--- src/rtl/anc_pkg.sv ---
// anc_pkg: shared types for the ANC sample feeder
package anc_pkg;
  localparam int ANC_DATA_W = 12;
  typedef struct packed {
    logic signed [ANC_DATA_W-1:0] main_I;
    logic signed [ANC_DATA_W-1:0] main_Q;
    logic signed [ANC_DATA_W-1:0] noise_I;
    logic signed [ANC_DATA_W-1:0] noise_Q;
  } anc_sample_t;
  typedef enum logic {FEED_IDLE, FEED_RUN} feed_state_t;
endpackage

--- src/rtl/anc_sync_fifo.sv ---
// anc_sync_fifo: single-clock FIFO with occupancy count; full refuses push even on a same-cycle pop
module anc_sync_fifo #(
  parameter int WIDTH = 48,
  parameter int DEPTH = 8,
  localparam int AW = $clog2(DEPTH),
  localparam int LW = AW + 1
) (
  input  logic             clock,
  input  logic             reset,
  input  logic             push,
  input  logic             pop,
  input  logic [WIDTH-1:0] din,
  output logic [WIDTH-1:0] dout,
  output logic             full,
  output logic             empty,
  output logic [LW-1:0]    level
);
  logic [WIDTH-1:0] mem [DEPTH];
  logic [AW-1:0] wr_ptr, rd_ptr;
  logic do_push, do_pop;
  assign full = level == LW'(DEPTH);
  assign empty = level == '0;
  assign do_push = push && !full;
  assign do_pop = pop && !empty;
  assign dout = mem[rd_ptr];
  always_ff @(posedge clock) begin
    if (reset) begin
      wr_ptr <= '0;
      rd_ptr <= '0;
      level <= '0;
    end else begin
      if (do_push) wr_ptr <= wr_ptr + AW'(1);
      if (do_pop) rd_ptr <= rd_ptr + AW'(1);
      level <= level + LW'(do_push) - LW'(do_pop);
    end
  end
  always_ff @(posedge clock) if (do_push) mem[wr_ptr] <= din;
endmodule

--- src/rtl/anc_sample_feeder.sv ---
// anc_sample_feeder: buffers upstream samples and paces them onto the canceller buses,
// one sigEnable strobe per ENABLE_PERIOD slot once PREFILL samples are buffered
module anc_sample_feeder
  import anc_pkg::*;
#(
  parameter int DATA_BUS_SIZE = 12,
  parameter int FIFO_DEPTH = 8,
  parameter int ENABLE_PERIOD = 2,
  parameter int PREFILL = 1,
  localparam int LW = $clog2(FIFO_DEPTH) + 1
) (
  input  logic                            clock,
  input  logic                            reset,
  input  logic                            in_valid,
  output logic                            in_ready,
  input  logic signed [DATA_BUS_SIZE-1:0] in_main_I,
  input  logic signed [DATA_BUS_SIZE-1:0] in_main_Q,
  input  logic signed [DATA_BUS_SIZE-1:0] in_noise_I,
  input  logic signed [DATA_BUS_SIZE-1:0] in_noise_Q,
  output logic                            sigEnable,
  output logic signed [DATA_BUS_SIZE-1:0] signalChannel_I,
  output logic signed [DATA_BUS_SIZE-1:0] signalChannel_Q,
  output logic signed [DATA_BUS_SIZE-1:0] noiseChannel_I,
  output logic signed [DATA_BUS_SIZE-1:0] noiseChannel_Q,
  output logic [LW-1:0]                   fifo_level,
  output logic [15:0]                     underrun_count
);
  localparam int W = 4 * DATA_BUS_SIZE;
  localparam int PW = $clog2(ENABLE_PERIOD);
  feed_state_t state, state_d;
  logic [PW-1:0] phase, phase_d;
  logic slot, pop, full, empty;
  logic [W-1:0] head;
  assign in_ready = !full;
  anc_sync_fifo #(.WIDTH(W), .DEPTH(FIFO_DEPTH)) fifo (
    .clock (clock),
    .reset (reset),
    .push  (in_valid),
    .pop   (pop),
    .din   ({in_main_I, in_main_Q, in_noise_I, in_noise_Q}),
    .dout  (head),
    .full  (full),
    .empty (empty),
    .level (fifo_level)
  );
  // Underrun never drops back to IDLE; only reset re-arms the prefill wait.
  always_comb begin
    state_d = (state == FEED_IDLE && fifo_level >= LW'(PREFILL)) ? FEED_RUN : state;
    slot = state == FEED_RUN && phase == PW'(ENABLE_PERIOD - 1);
    phase_d = (state == FEED_RUN && !slot) ? phase + PW'(1) : '0;
    pop = slot && !empty;
  end
  always_ff @(posedge clock) begin
    if (reset) begin
      state <= FEED_IDLE;
      phase <= '0;
    end else begin
      state <= state_d;
      phase <= phase_d;
    end
  end
  always_ff @(posedge clock) begin
    if (reset) begin
      sigEnable <= 1'b0;
      {signalChannel_I, signalChannel_Q, noiseChannel_I, noiseChannel_Q} <= '0;
      underrun_count <= '0;
    end else begin
      sigEnable <= pop;
      if (pop) {signalChannel_I, signalChannel_Q, noiseChannel_I, noiseChannel_Q} <= head;
      if (slot && empty && underrun_count != 16'hFFFF) underrun_count <= underrun_count + 16'd1;
    end
  end
endmodule

--- config.mk ---
export PLATFORM = asap7
export DESIGN_NAME = anc_sample_feeder
export DESIGN_NICKNAME = d
export VERILOG_FILES = /design/src/rtl/anc_pkg.sv /design/src/rtl/anc_sync_fifo.sv /design/src/rtl/anc_sample_feeder.sv
export SDC_FILE = /design/constraint.sdc
export NUM_CORES = 1
export LEC_CHECK = 0
export ABC_AREA = 1
export BUFFER_PORTS_ARGS = -buffer_cell BUFx2_ASAP7_75t_R
export CORE_ASPECT_RATIO = 0.6
export CORE_MARGIN = 1
export CORE_UTILIZATION = 57
export CORNER = TC
export CTS_BUF_LIST = BUFx4_ASAP7_75t_R BUFx8_ASAP7_75t_R BUFx16f_ASAP7_75t_R
export DETAILED_ROUTE_END_ITERATION = 6
export PLACE_DENSITY = 0.84
export RECOVER_POWER = 25
export SLEW_MARGIN = 20
export SYNTH_ARGS = -nofsm -noshare
export SYNTH_HDL_FRONTEND = slang
export SYNTH_HIERARCHICAL = 1
export SYNTH_MINIMUM_KEEP_SIZE = 0
export SYNTH_SLANG_ARGS = --single-unit
--- constraint.sdc ---
# times in ps, capacitances in fF
create_clock -name clock -period 510 [get_ports clock]
set_clock_uncertainty 15 [all_clocks]
set_input_delay 25.5 -clock clock [delete_from_list [all_inputs] [get_ports clock]]
set_output_delay 25.5 -clock clock [all_outputs]
set_load 0.5 [all_outputs]
--- asap7_excerpts/config.mk ---
# From asap7/config.mk (excerpt)
# A value set with ?= is a default, which the design's own settings replace.
export DONT_USE_CELLS          = *x1p*_ASAP7* *xp*_ASAP7*
export DONT_USE_CELLS          += SDF* ICG*
export PLACE_DENSITY ?= 0.60
export MIN_ROUTING_LAYER       ?= M2
export MIN_CLK_ROUTING_LAYER   ?= M4
export MAX_ROUTING_LAYER       ?= M7
--- asap7_excerpts/tech.lef ---
# From asap7/lef/asap7_tech_1x_201209.lef (excerpt)
LAYER M1
  TYPE ROUTING ;
  DIRECTION VERTICAL ;
  PITCH 0.036 ;
  WIDTH 0.018 ;
END M1
LAYER M2
  TYPE ROUTING ;
  DIRECTION HORIZONTAL ;
  WIDTH 0.018 ;
  PITCH 0.045 0.036 ;
END M2
LAYER M3
  TYPE ROUTING ;
  DIRECTION VERTICAL ;
  PITCH 0.036 ;
  WIDTH 0.018 ;
END M3
LAYER M4
  TYPE ROUTING ;
  DIRECTION HORIZONTAL ;
  PITCH 0.048 ;
  WIDTH 0.024 ;
END M4
LAYER M5
  TYPE ROUTING ;
  DIRECTION VERTICAL ;
  PITCH 0.048 ;
  WIDTH 0.024 ;
END M5
LAYER M6
  TYPE ROUTING ;
  DIRECTION HORIZONTAL ;
  PITCH 0.064 ;
  WIDTH 0.032 ;
END M6
LAYER M7
  TYPE ROUTING ;
  DIRECTION VERTICAL ;
  PITCH 0.064 ;
  WIDTH 0.032 ;
  TYPE ROUTING ;
  DIRECTION VERTICAL ;
END M7
# From asap7/lef/asap7sc7p5t_28_R_1x_220121a.lef (excerpt)
SITE asap7sc7p5t
  CLASS CORE ;
  SIZE 0.054 BY 0.270 ;
END asap7sc7p5t
--- asap7_excerpts/setRC.tcl ---
# From asap7/setRC.tcl (excerpt)
# Resistance in kohm and capacitance in fF, per um of wire. Final timing uses extracted values instead.
set_layer_rc -layer M2 -resistance 4.62311E-02 -capacitance 1.84542E-01
set_layer_rc -layer M3 -resistance 3.63251E-02 -capacitance 1.53955E-01
set_layer_rc -layer M4 -resistance 2.03083E-02 -capacitance 1.89434E-01
set_layer_rc -layer M5 -resistance 1.93005E-02 -capacitance 1.71593E-01
set_layer_rc -layer M6 -resistance 1.18619E-02 -capacitance 1.76146E-01
set_layer_rc -layer M7 -resistance 1.25311E-02 -capacitance 1.47030E-01
set_wire_rc -signal -resistance 3.23151E-02 -capacitance 1.73323E-01
set_wire_rc -clock -resistance 5.13971E-02 -capacitance 1.44549E-01
--- asap7_excerpts/cells.lib ---
/* An excerpt, not the whole library; the values are those that the flow read. It holds, for a
   selection of cell families, the type with the most instances after synthesis of the first run.
   Some cells of the worst setup path after synthesis of the first run are included. Some of that
   path's arcs have their delay table, in full. Of an arc's conditions, only those that set its
   delay on the path are kept. Further tables are examples, with their first few index points only.
   Units and nominal conditions, the same in each file, are given once. Everything else is left out.
   */
/* asap7/lib/NLDM/asap7sc7p5t_AO_RVT_TT_nldm_211120.lib.gz */
library (asap7sc7p5t_AO_RVT_TT_nldm_211120) {
  delay_model : table_lookup;
  capacitive_load_unit (1,ff);
  leakage_power_unit : "1pW";
  time_unit : "1ps";
  voltage_unit : "1V";
  input_threshold_pct_fall : 50;
  input_threshold_pct_rise : 50;
  nom_temperature : 25;
  nom_voltage : 0.7;
  output_threshold_pct_fall : 50;
  output_threshold_pct_rise : 50;
  slew_lower_threshold_pct_fall : 10;
  slew_lower_threshold_pct_rise : 10;
  slew_upper_threshold_pct_fall : 90;
  slew_upper_threshold_pct_rise : 90;
  operating_conditions (PVT_0P7V_25C) {
    process : 1;
    temperature : 25;
    voltage : 0.7;
  }
  cell (AO21x1_ASAP7_75t_R) {
    area : 0.08748;
    leakage_power () {
      value : 121.333;
    }
    pin (Y) {
      direction : output;
      function : "(A1 * A2) + (B)";
      max_capacitance : 46.08;
    }
    pin (A1) {
      direction : input;
      capacitance : 0.556025;
    }
    pin (A2) {
      direction : input;
      capacitance : 0.57002;
    }
    pin (B) {
      direction : input;
      capacitance : 0.570737;
    }
  }
}
/* asap7/lib/NLDM/asap7sc7p5t_INVBUF_RVT_TT_nldm_220122.lib.gz */
library (asap7sc7p5t_INVBUF_RVT_TT_nldm_211120) {
  lu_table_template (delay_template_7x7_x1) {
    variable_1 : input_net_transition;
    variable_2 : total_output_net_capacitance;
  }
  cell (INVx1_ASAP7_75t_R) {
    area : 0.04374;
    pin (Y) {
      direction : output;
      function : "!A";
      max_capacitance : 46.08;
      timing () {
        related_pin : "A";
        timing_sense : negative_unate;
        timing_type : combinational;
        cell_rise (delay_template_7x7_x1) {
          index_1 ("5, 10, 20, 40, 80, 160, 320");
          index_2 ("0.72, 1.44, 2.88, 5.76, 11.52, 23.04, 46.08");
          values ( \
            "6.90715, 9.84125, 15.5755, 26.9756, 49.6911, 95.0852, 185.841", \
            "8.69936, 11.6159, 17.3129, 28.738, 51.4415, 96.774, 187.526", \
            "11.5932, 15.2686, 21.1646, 32.4575, 55.0418, 100.506, 191.151", \
            "15.6899, 20.6986, 28.2361, 39.9619, 62.513, 107.798, 198.791", \
            "21.0838, 28.1233, 38.7407, 54.3196, 77.9532, 123.03, 213.516", \
            "28.5652, 38.3047, 53.061, 74.7708, 106.1, 154.007, 243.749", \
            "38.8422, 52.0426, 72.259, 102.852, 146.785, 210.057, 305.864" \
          );
        }
      }
    }
    pin (A) {
      direction : input;
      capacitance : 0.619928;
    }
  }
}
/* asap7/lib/NLDM/asap7sc7p5t_SEQ_RVT_TT_nldm_220123.lib */
library (asap7sc7p5t_SEQ_RVT_TT_nldm_220123) {
  power_lut_template (passive_power_template_7x1) {
    variable_1 : input_transition_time;
  }
  cell (DFFHQNx1_ASAP7_75t_R) {
    area : 0.2916;
    leakage_power () {
      value : 229.737;
    }
    pin (QN) {
      direction : output;
      function : "IQN";
      max_capacitance : 46.08;
    }
    pin (CLK) {
      direction : input;
      capacitance : 0.474736;
      internal_power () {
        when : "(!D * !QN)";
        fall_power (passive_power_template_7x1) {
          index_1 ("5, 10");
          values ( \
            "0.573837, 0.570405" \
          );
        }
      }
    }
    pin (D) {
      direction : input;
      capacitance : 0.558822;
    }
    ff (IQN,IQNN) {
      clocked_on : "CLK";
      next_state : "!D";
    }
  }
}
/* asap7/lib/NLDM/asap7sc7p5t_SIMPLE_RVT_TT_nldm_211120.lib.gz */
library (asap7sc7p5t_SIMPLE_RVT_TT_nldm_211120) {
  lu_table_template (delay_template_7x7_x1) {
    variable_1 : input_net_transition;
    variable_2 : total_output_net_capacitance;
  }
  cell (NAND2x1_ASAP7_75t_R) {
    area : 0.08748;
    leakage_power () {
      value : 91.2355;
    }
    pin (Y) {
      direction : output;
      function : "(!A) + (!B)";
      max_capacitance : 46.08;
    }
    pin (A) {
      direction : input;
      capacitance : 0.990183;
    }
    pin (B) {
      direction : input;
      capacitance : 0.990331;
    }
  }
  cell (XOR2x2_ASAP7_75t_R) {
    area : 0.16038;
    pin (Y) {
      direction : output;
      function : "(A * !B) + (!A * B)";
      max_capacitance : 92.16;
      timing () {
        related_pin : "B";
        timing_sense : negative_unate;
        timing_type : combinational;
        when : "A";
        cell_fall (delay_template_7x7_x1) {
          index_1 ("5, 10, 20, 40, 80, 160, 320");
          index_2 ("1.44, 2.88, 5.76, 11.52, 23.04, 46.08, 92.16");
          values ( \
            "26.5914, 29.5925, 34.7584, 44.3622, 63.1883, 100.666, 175.515", \
            "27.749, 30.7431, 35.9129, 45.5194, 64.3412, 101.821, 176.661", \
            "29.9044, 32.8951, 38.0709, 47.6777, 66.5028, 103.976, 178.83", \
            "33.2331, 36.2239, 41.3969, 50.9999, 69.7981, 107.265, 182.109", \
            "37.781, 40.801, 45.9753, 55.5822, 74.3946, 111.875, 186.721", \
            "43.6009, 46.625, 51.8348, 61.4783, 80.2838, 117.747, 192.6", \
            "50.3, 53.3806, 58.6279, 68.2781, 87.1245, 124.627, 199.555" \
          );
        }
      }
    }
    pin (A) {
      direction : input;
      capacitance : 0.920837;
    }
    pin (B) {
      direction : input;
      capacitance : 0.972031;
    }
  }
}
**The excerpt's cells in the synthesized netlist of the first run**

Cells by type:

| cell | count | area (µm²) |
|---|---|---|
| AO21x1 | 484 | 42.340 |
| DFFHQNx1 | 464 | 135.302 |
| NAND2x1 | 463 | 40.503 |
| INVx1 | 91 | 3.980 |
| XOR2x2 | 8 | 1.283 |
| types not in the excerpt (22) | 827 | 90.571 |
| total | 2,337 | 313.980 |

**Cell delays on the worst setup path before layout of the first run**

Ideal clock, no wire load.

- Path kind: reg2reg
- Launch clock arrival: 0.0 ps

Arcs:

| cell | arc | edge in and out | input slew (ps) | load capacitance (fF) | arc delay (ps) |
|---|---|---|---|---|---|
| DFFHQNx1 | CLK->QN | rise->fall | 0.0 | 5.26 | 67.5 |
| NAND2x1 | A->Y | fall->rise | 50.0 | 2.59 | 33.6 |
| NOR2x1 | B->Y | rise->fall | 37.8 | 1.09 | 17.0 |
| OR3x1 | C->Y | fall->fall | 18.5 | 2.76 | 39.9 |
| INVx1 | A->Y | fall->rise | 25.5 | 2.14 | 19.8 |
| BUFx2 | A->Y | rise->rise | 24.7 | 5.79 | 32.9 |
| BUFx2 | A->Y | rise->rise | 29.2 | 7.12 | 36.8 |
| OAI21x1 | B->Y | rise->fall | 35.0 | 3.54 | 25.7 |
| NOR2x1 | A->Y | fall->rise | 31.7 | 3.97 | 29.7 |
| INVx1 | A->Y | rise->fall | 40.3 | 0.55 | 12.2 |
| AO21x1 | A1->Y | fall->fall | 13.2 | 2.54 | 29.3 |
| FAx1 | B->CON | fall->rise | 22.2 | 0.97 | 27.9 |
| XOR2x2 | B->Y | rise->fall | 41.3 | 1.01 | 32.5 |
| NOR2x1 | B->Y | fall->rise | 10.7 | 0.56 | 9.2 |

- Data arrival time: 414.0 ps
- Data required time: 474.9 ps
- Path slack: 60.9 ps

==> flow_summary.toml, run 1 <==
[critical_path]
crit_chain = "NAND2x1 -> OAI21x1 -> NOR2x1 -> AND3x1 -> BUFx3 -> NAND2x1 -> OAI21x1"
cp_top_family = "simple AND/OR/NAND/NOR gates"
cp-start-kind = "register"
critPathBufInv = 1
end_kind = "register"
critPathArrivalTime_ps = 523
worstSetupPathType = "reg2reg"
slowest_delay_ps = 107
slowest_stage = "BUFx3"
r2r-start = "fifo/level[2]"
crit_fanout = 80
required_ps = 565
crit_start = "fifo/level[2]"

[timing]
rsz0062_at_grt = "false"
worst_slew_pin_slew_ps = 393.5
finalCritPeriodShare_pct = 91.68
setup_tns_ps = 0
setup_viol = 0
hold_violations = 0
hold_slack_ps = 5.443
timing.fmax_mhz = 2139
fin_crit_ps = 467.6
maxSlewHeadroom_pct = -22.98
final-max-slew-violation-count = 81

[global_route]
grt_use_m4_pct = 1.755
overflow = 0
grt_max_degree = 193
grt_use_m2_pct = 27.67
track_usage_pct = 11.25
grt_use_m3_pct = 23.54
grt_pass1_vias = 19770
grt.busiest_layer = "M2"
grt_pass1_wl_um = 9751

[detailed_routing]
finalWirelength_um = 6141
viasPerCell = 7.788
drtAntennaViolNets = 0
dr.pass1.iters = 4
drt_iter0_markers = 405
drc_errors = 0
dr_total_vias = 20970
post_drt_wl_per_cell_um = 2.281

[clocking]
cts_root_buf = "BUFx8"
cts_buffers = 23
clk_latency_ps = 96
clkSinkCount = 464
path_clk_slew_ps = 24
post-cts-setup-buffers = 0
clk_path_buf_depth = 3
cts_tree = "done"
htree_levels = 1

[yosys]
ys_seq_area_share_pct = 43.09
ys_top_cells_by_area = "DFFHQNx1 43%, OAI21x1 15%, AO21x1 13%"
yosysUniqueCellTypes = 27
yosysTopAreaCell = "DFFHQNx1"
ys_ff_latch = 464
syn-instance-count = 2337
synth_top_area_share_pct = 43.09
syn-cell-area_um2 = 314.0
synth.most_common_cell = "AO21x1"
synth_common_cells = "484 x AO21x1, 464 x DFFHQNx1, 463 x NAND2x1, 398 x OAI21x1, 139 x BUFx2"
syn_area_per_cell_um2 = 0.1344
syn-num-nets = 2389
yosys_warnings = 33
synth_flop_cell = "DFFHQNx1"
synthArstFlopShare_pct = 0

[floorplan]
coreArea_um2 = 547.0
die_area_um2 = 651.8
row_count = 67
die_x_um = 32.30
die_h_um = 20.18
ioPinCount = 121
start_util_pct = 57.40

[placed_design]
port-buffer-count = 120
hpwl_um = 3693
place_congestion = 0.5528

[power_and_ir_drop]
vdd_ir_drop_max_mv = 3.882
p_int_w = 0.002479
seq_power_share_pct = 56.4
comb_power_share_pct = 22.4
p_total_w = 0.003457
swShare_pct = 28.28
leakage_nw = 313.1
p_sw_w = 0.0009776
clkPwrFrac_pct = 21.2
p_per_area_mw_per_mm2 = 10340

[flow_run]
drv_cap = 1

[layout]
nets = 2561
num_antenna_cells = 0
drive_above_1_share_pct = 21.59
syn2layout_area_growth_pct = 6.459

[worst_hold_path]
holdCritPathClass = "in2reg"
hp-start = "in_main_I[10]"

[run_status]
status = "complete, but fails checks"
violations = "max-capacitance violations, max-slew violations"
[worst min-delay path, cell delays in order]
cell	delay, ps
BUFx2	15
BUFx2	17
BUFx2	17
BUFx2	29
NAND2x1	19
OAI21x1	9
[cells in the final DEF (no fill, tap or decap), types with 3 or more instances in the layout]
cell type	Yosys	routed
DFFHQNx1	464	461
OR3x1	4	4
NOR2x1	30	31
AOI21x1	25	25
AO21x1	484	484
BUFx8	0	5
AND3x1	17	17
NAND2x1	463	464
OAI21x1	398	398
BUFx2	139	337
BUFx10	0	5
XOR2x2	8	8
BUFx6f	20	14
INVx2	2	7
OA21x2	101	101
AND2x2	4	4
BUFx4	0	4
BUFx3	35	21
INVx1	91	87
INVx3	0	5
NOR3x1	3	3
BUFx16f	0	23
[cell type report]
| cell class | count | area, µm² |
|---|---|---|
| Timing Repair Buffer | 377 | 29.47 |
| Clock buffer | 32 | 8.661 |
| Sequential cell | 464 | 135.4 |
| Clock inverter | 8 | 0.8748 |
| Multi-Input combinational cell | 1549 | 150.7 |
| Inverter | 94 | 4.287 |
| Fill cell | 2661 | 212.8 |
| Tap cell | 168 | 4.899 |
[power groups by stage]
stage / registers [W] / clock network, W / logic [W]
6_report: 0.00195 / 0.000734 / 0.000774
5_1_grt: 0.00197 / 0.000764 / 0.000816
4_1_cts: 0.00195 / 0.000736 / 0.000775
3_5_place_dp: 0.00199 / 0 / 0.000741
3_3_place_gp: 0.00198 / 0 / 0.000723
2_1_floorplan: 0.00196 / 0 / 0.000694
[through the flow]
step	setup WS, ps	cell area, µm²	std cells	util (%)
after global routing	27.52	334.3	2692	61.10
after detailed placement	99.44	309.8	2442	56.64
after global placement	103.9	309.8	2442	56.64
final	42.43	334.3	2692	61.10
after floorplan	60.86	314.0	2337	-
after CTS	66.71	334.7	2692	61.18
[what timing repair did]
item	4_1_cts	5_1_grt
hold buffers	210	0
setup endpoints to repair	0	0
resized for setup	0	0
hold endpoints to repair	401	0
[flip-flops by register name (all words and copies together) (netlist names), named ones only]
register,cells
noiseChannel_Q,12
fifo/wr_ptr,3
signalChannel_I,12
phase,1
fifo/level,4
sigEnable,1
fifo/rd_ptr,3
state,1
underrun_count,16
noiseChannel_I,12
fifo/mem,384
signalChannel_Q,12
[routing by layer]
metal	wire [µm]	share of wire [%]
M4	678	11
M2	2304	38
M7	0	0
M3	3025	49
M6	0	0
M5	133	2.2
[final timing paths]
path	endpoint	slack (ps)	cells after the start
worst min-delay path	fifo/mem[6][46]	5	6
worst max-delay path	fifo/mem[4][38]	42	7
worst max register to register	fifo/mem[4][38]	42	7
worst min register to register	fifo/mem[7][31]	36	1
[cell families (layout without fill, tap and decap cells)]
kind of cell / count (synthesis) / after routing / synth area share [%]
AO/OA/AOI/OAI: 1008 / 1008 / 32.48
AND/OR/NAND/NOR: 531 / 531 / 15.03
flip-flops: 464 / 464 / 43.09
buffers and inverters: 324 / 511 / 8.869
XOR/XNOR: 9 / 9 / 0.4597
adder cells (fa/ha/maj): 1 / 1 / 0.06501
(Power assumes the default switching activity.)
==> run 2, diff against run 1 <==
Settings changed: ABC_AREA 1 to not set.
==> flow_summary.toml, run 2 <==
[critical_path]
worstSetupPathType = "reg2reg"
end_kind = "register"
crit_fanout = 105
slowest_delay_ps = 73
slowest_stage = "DFFHQNx1"
worst_r2r_path_depth = 5
crit_start = "fifo/level[2]"
critPathArrivalTime_ps = 490
r2r-start = "fifo/level[2]"
crit_chain = "NAND2x1 -> OA31x2 -> BUFx6f -> AND3x1 -> AO21x1"
cp-endpoint = "fifo/mem[4][36]"
required_ps = 572
rr_endpoint = "fifo/mem[4][36]"
cp-start-kind = "register"
regToRegSetupSlack_ps = 81

[global_route]
grt_max_degree = 106
overflow = 0
grt_pass1_wl_um = 11020
grt_pass1_vias = 21530
track_usage_pct = 12.59

[detailed_routing]
dr_wl_m3_um = 3331
drtAntennaViolNets = 0
drc_errors = 0
route.m4.wl_um = 1090
wl_m2_um = 2558
drt_iter0_markers = 704
dr.pass1.iters = 4
post_drt_wl_per_cell_um = 2.365
finalWirelength_um = 7118
dr_total_vias = 23980
viasPerCell = 7.967

[yosys]
synthArstFlopShare_pct = 0
synth_top_area_share_pct = 42.17
syn-num-nets = 2670
ys_ff_latch = 464
ys_top_cells_by_area = "DFFHQNx1 42%, AO21x1 7.6%, OA211x2 7.1%"
syn-instance-count = 2618
synth_flop_cell = "DFFHQNx1"
syn_area_per_cell_um2 = 0.1225
yosysTopAreaCell = "DFFHQNx1"
synth.most_common_cell = "DFFHQNx1"
yosysUniqueCellTypes = 36
ys_seq_area_share_pct = 42.17
yosys_warnings = 33
synth_common_cells = "464 x DFFHQNx1, 417 x INVx1, 280 x AO21x1, 203 x OR3x1, 196 x OA211x2"
syn-cell-area_um2 = 320.8

[placed_design]
port-buffer-count = 120
place_congestion = 0.5603
hpwl_um = 4076

[layout]
largest_reg_flops = 384
regMostFlops = "fifo/mem"
num_antenna_cells = 0
reg.largest.list = "fifo/mem x384, underrun_count x16"
final_common_cell = "DFFHQNx1"
final_cell_mix = "461 x DFFHQNx1, 415 x INVx1, 366 x BUFx2"
nets = 2880
syn2layout_area_growth_pct = 7.844
drive_above_1_share_pct = 34.69
utilization_pct = 62.58

[timing]
setup_viol = 0
worst_slew_pin_slew_ps = 343.1
fin_crit_ps = 428.5
timing.fmax_mhz = 2334
hold_violations = 0
finalCritPeriodShare_pct = 84.02
setup_tns_ps = 0
rsz0062_at_grt = "false"
maxSlewHeadroom_pct = -7.234
final-max-slew-violation-count = 24

[flow_run]
drv_cap = 0

[floorplan]
start_util_pct = 58.02
die_area_um2 = 664.8
row_count = 67
coreArea_um2 = 552.9
ioPinCount = 121
die_x_um = 32.63
die_h_um = 20.38

[clocking]
post-cts-setup-buffers = 0
htree_levels = 1
cts_tree = "done"
path_clk_slew_ps = 18
cts_buffers = 23
clk_path_buf_depth = 3
clk_latency_ps = 96
cts_root_buf = "BUFx8"
clkSinkCount = 464

[run_status]
status = "complete, but fails checks"
violations = "max-slew violations"

[power_and_ir_drop]
vdd_ir_drop_max_mv = 4.107
p_per_area_mw_per_mm2 = 11070
leakage_nw = 318.1

[worst_hold_path]
holdCritPathClass = "in2reg"
## run 2: power by group
part	switching, W	leakage (nW)	total (W)	internal, W
combinational	0.000549	199	0.00127	0.000719
sequential	0.000200	105	0.00185	0.00165
clock	0.000367	13.4	0.000709	0.000343
## run 2: how the worst min path moves through the flow
stage / slack [ps] / depth (start not counted) / start / to
finish: 3 / 5 / in_noise_I[11] / fifo/mem[3][23]
floorplan: 5 / 1 / reset / fifo/level[3]
global placement: 37 / 2 / reset / underrun_count[15]
CTS: 0.2 / 5 / in_noise_I[11] / fifo/mem[3][23]
detailed placement: 36 / 2 / reset / underrun_count[15]
global route: 0.3 / 5 / in_noise_I[11] / fifo/mem[3][23]
## run 2: area by class of cell
class	instances	area (µm²)
clock buffer	29	8.136
timing repair buffer	403	31.32
clock inverter	10	0.7144
multi-input combinational	1517	147.1
fill	2733	206.9
tap	168	4.899
sequential	464	135.4
inverter	419	18.43
## run 2: repair_timing
item | CTS | global route
hold buffers | 239 | 1
hold endpoints to repair | 398 | 1
setup endpoints to repair | 0 | 0
resized for setup | 0 | 0
## run 2: cell families (layout without fill, tap and decap cells)
family	after synthesis	in the layout	share of synthesized area [%]
adders and majority gates	1	1	0.06362
DFF	464	464	42.17
and+or+nand+nor	661	661	18.18
xor gates and xnor gates	11	11	0.5544
buffers and inverters	637	861	11.97
AOI/OAI and AO/OA	844	844	27.06
## run 2: worst max-delay path: cells and delay by family (launching register included)
family | cells | cell delay (ps)
flip-flops | 1 | 73
AO/OA/AOI/OAI | 2 | 76
buffers and inverters | 1 | 60
AND/OR/NAND/NOR | 2 | 83
## run 2: layer usage
metal  track usage [%]  share of wire, %
M6                   0                 0
M3               25.15                47
M4               2.623                15
M5               1.543               1.9
M2               31.79                36
M7                   0                 0
## run 2: stage by stage
| step | setup WS, ps | hold WS [ps] | power [W] | cells | instance area [µm²] |
|---|---|---|---|---|---|
| after floorplan | 94.82 | 5.209 | 0.002951 | 2618 | 320.8 |
| after global placement | 117.9 | 36.71 | 0.003021 | 2730 | 319.3 |
| after detailed placement | 108.4 | 36.27 | 0.003053 | 2730 | 319.3 |
| after CTS | 112.9 | 0.2307 | 0.003814 | 3008 | 345.6 |
| after global routing | 79.25 | 0.3477 | 0.003931 | 3010 | 346.0 |
| final | 81.50 | 2.846 | 0.003829 | 3010 | 346.0 |
==> run 3, diff against run 2 <==
Clock period 510 ps to 400 ps, I/O delays scaled along.
==> flow_summary.toml, run 3 (same netlist as run 2, synthesis figures left out) <==
[power_and_ir_drop]
leakage_nw = 323.7
p_per_area_mw_per_mm2 = 14100
vdd_ir_drop_max_mv = 5.494

[critical_path]
end_kind = "register"
critPathArrivalTime_ps = 460
worstSetupPathType = "reg2reg"
required_ps = 473
worst_r2r_path_depth = 7
crit_chain = "INVx2 -> BUFx3 -> OA211x2 -> AO21x1 -> OA21x2 -> OR2x2 -> OA211x2"
crit_fanout = 40
regToRegSetupSlack_ps = 12
cp-start-kind = "register"
slowest_delay_ps = 73
cpMostUsedCell = "OA211x2"
slowest_stage = "OA211x2"

[detailed_routing]
dr.pass1.iters = 4
top_layer_used = "M6"
dr_total_vias = 24470
drtAntennaViolNets = 0
viasPerCell = 8.037
wl_m2_um = 2587
dr_wl_m3_um = 3377
drc_errors = 0
finalWirelength_um = 7421
post_drt_wl_per_cell_um = 2.437
route.m4.wl_um = 1287
drt_iter0_markers = 628

[placed_design]
hpwl_um = 4325
place_congestion = 0.5682
port-buffer-count = 120
placedInstanceArea_um2 = 321.6

[timing]
rsz0062_at_grt = "false"
final-max-slew-violation-count = 0
worst_slew_pin_slew_ps = 252.9
maxSlewHeadroom_pct = 20.98
hold_violations = 0
finalCritPeriodShare_pct = 96.89
setup_viol = 0
fin_crit_ps = 387.6
setup_tns_ps = 0
timing.fmax_mhz = 2580

[layout]
final_cell_mix = "461 x DFFHQNx1, 415 x INVx1, 378 x BUFx2"
regMostFlops = "fifo/mem"
multi_input_area_um2 = 147.1
seq_area_um2 = 135.4
fillers = 2730
drive_above_1_share_pct = 35.45
num_antenna_cells = 0
nets = 2912
reg.largest.list = "fifo/mem x384, underrun_count x16"
syn2layout_area_growth_pct = 8.944
largest_reg_flops = 384
fin_area_um2 = 349.5
final_common_cell = "DFFHQNx1"

[clocking]
htree_levels = 1
hold_buffers = 248
cts_tree = "done"
post-cts-setup-buffers = 0
clkSinkCount = 464
clk_latency_ps = 99
clk_path_buf_depth = 3
post_cts_resized = 0
cts_buffers = 23
cts_root_buf = "BUFx8"
path_clk_slew_ps = 26

[worst_hold_path]
holdCritPathClass = "in2reg"
hp-start = "in_noise_I[11]"
whs_path_depth = 6

[floorplan]
die_x_um = 32.63
ioPinCount = 121
start_util_pct = 58.02
row_count = 67
die_h_um = 20.38
coreArea_um2 = 552.9
die_area_um2 = 664.8

[global_route]
grt_max_degree = 97
track_usage_pct = 13.08
overflow = 0
grt_pass1_vias = 21880
grt_pass1_wl_um = 11380

[run_status]
status = "completed"

[flow_run]
drv_cap = 0
run 3: cell count changes in the layout (fill, tap and decap cells not counted), sizes merged:
cell / change
CKINVDC: +1
INV: -3
BUF: +37
run 3: metrics by stage:
| stage | hold WS [ps] | setup slack [ps] | total power (W) | std cells | utilization (%) |
|---|---|---|---|---|---|
| floorplan | -0.2909 | 3.857 | 0.003763 | 2618 | - |
| global placement | 30.87 | 50.54 | 0.003872 | 2753 | 58.16 |
| detailed placement | 30.91 | 44.72 | 0.003907 | 2753 | 58.16 |
| CTS | 1.654 | 33.53 | 0.004912 | 3043 | 63.16 |
| global route | 3.339 | 13.91 | 0.005053 | 3045 | 63.21 |
| finish | 1.834 | 12.43 | 0.004928 | 3045 | 63.21 |
run 3: cell type report:
class | count | area share (%)
well taps | 168 | 1.402
multi-input cells | 1517 | 42.09
clock buffers | 34 | 2.474
repair buffers | 435 | 9.770
flip-flops and latches | 464 | 38.73
inverters | 419 | 5.273
clock inverters | 8 | 0.2628
run 3: worst max-delay path: cells and delay by family (launching register included):
kind | cells | cell delay, ps
and+or+nand+nor | 1 | 23
buffers and inverters | 2 | 83
AOI/OAI and AO/OA | 4 | 157
DFF | 1 | 64
run 3: path summary, 6_finish.rpt:
kind                         to
max           noiseChannel_Q[8]
min             fifo/mem[1][23]
max reg2reg   noiseChannel_Q[8]
min reg2reg  underrun_count[15]
run 3: power breakdown:
group	leakage, nW	switching, W	total (W)	internal, W
Clock	14.2	0.000480	0.000940	0.000460
Combinational	204	0.000705	0.00163	0.000923
Sequential	105	0.000257	0.00236	0.00210
run 3: layer usage:
layer  vias up  global-route usage, %
M3        2169                  25.55
M2       12950                  33.45
M4         190                  2.795
M7           -                      0
M1        9162                      -
M6           0                      0
M5           2                  1.850
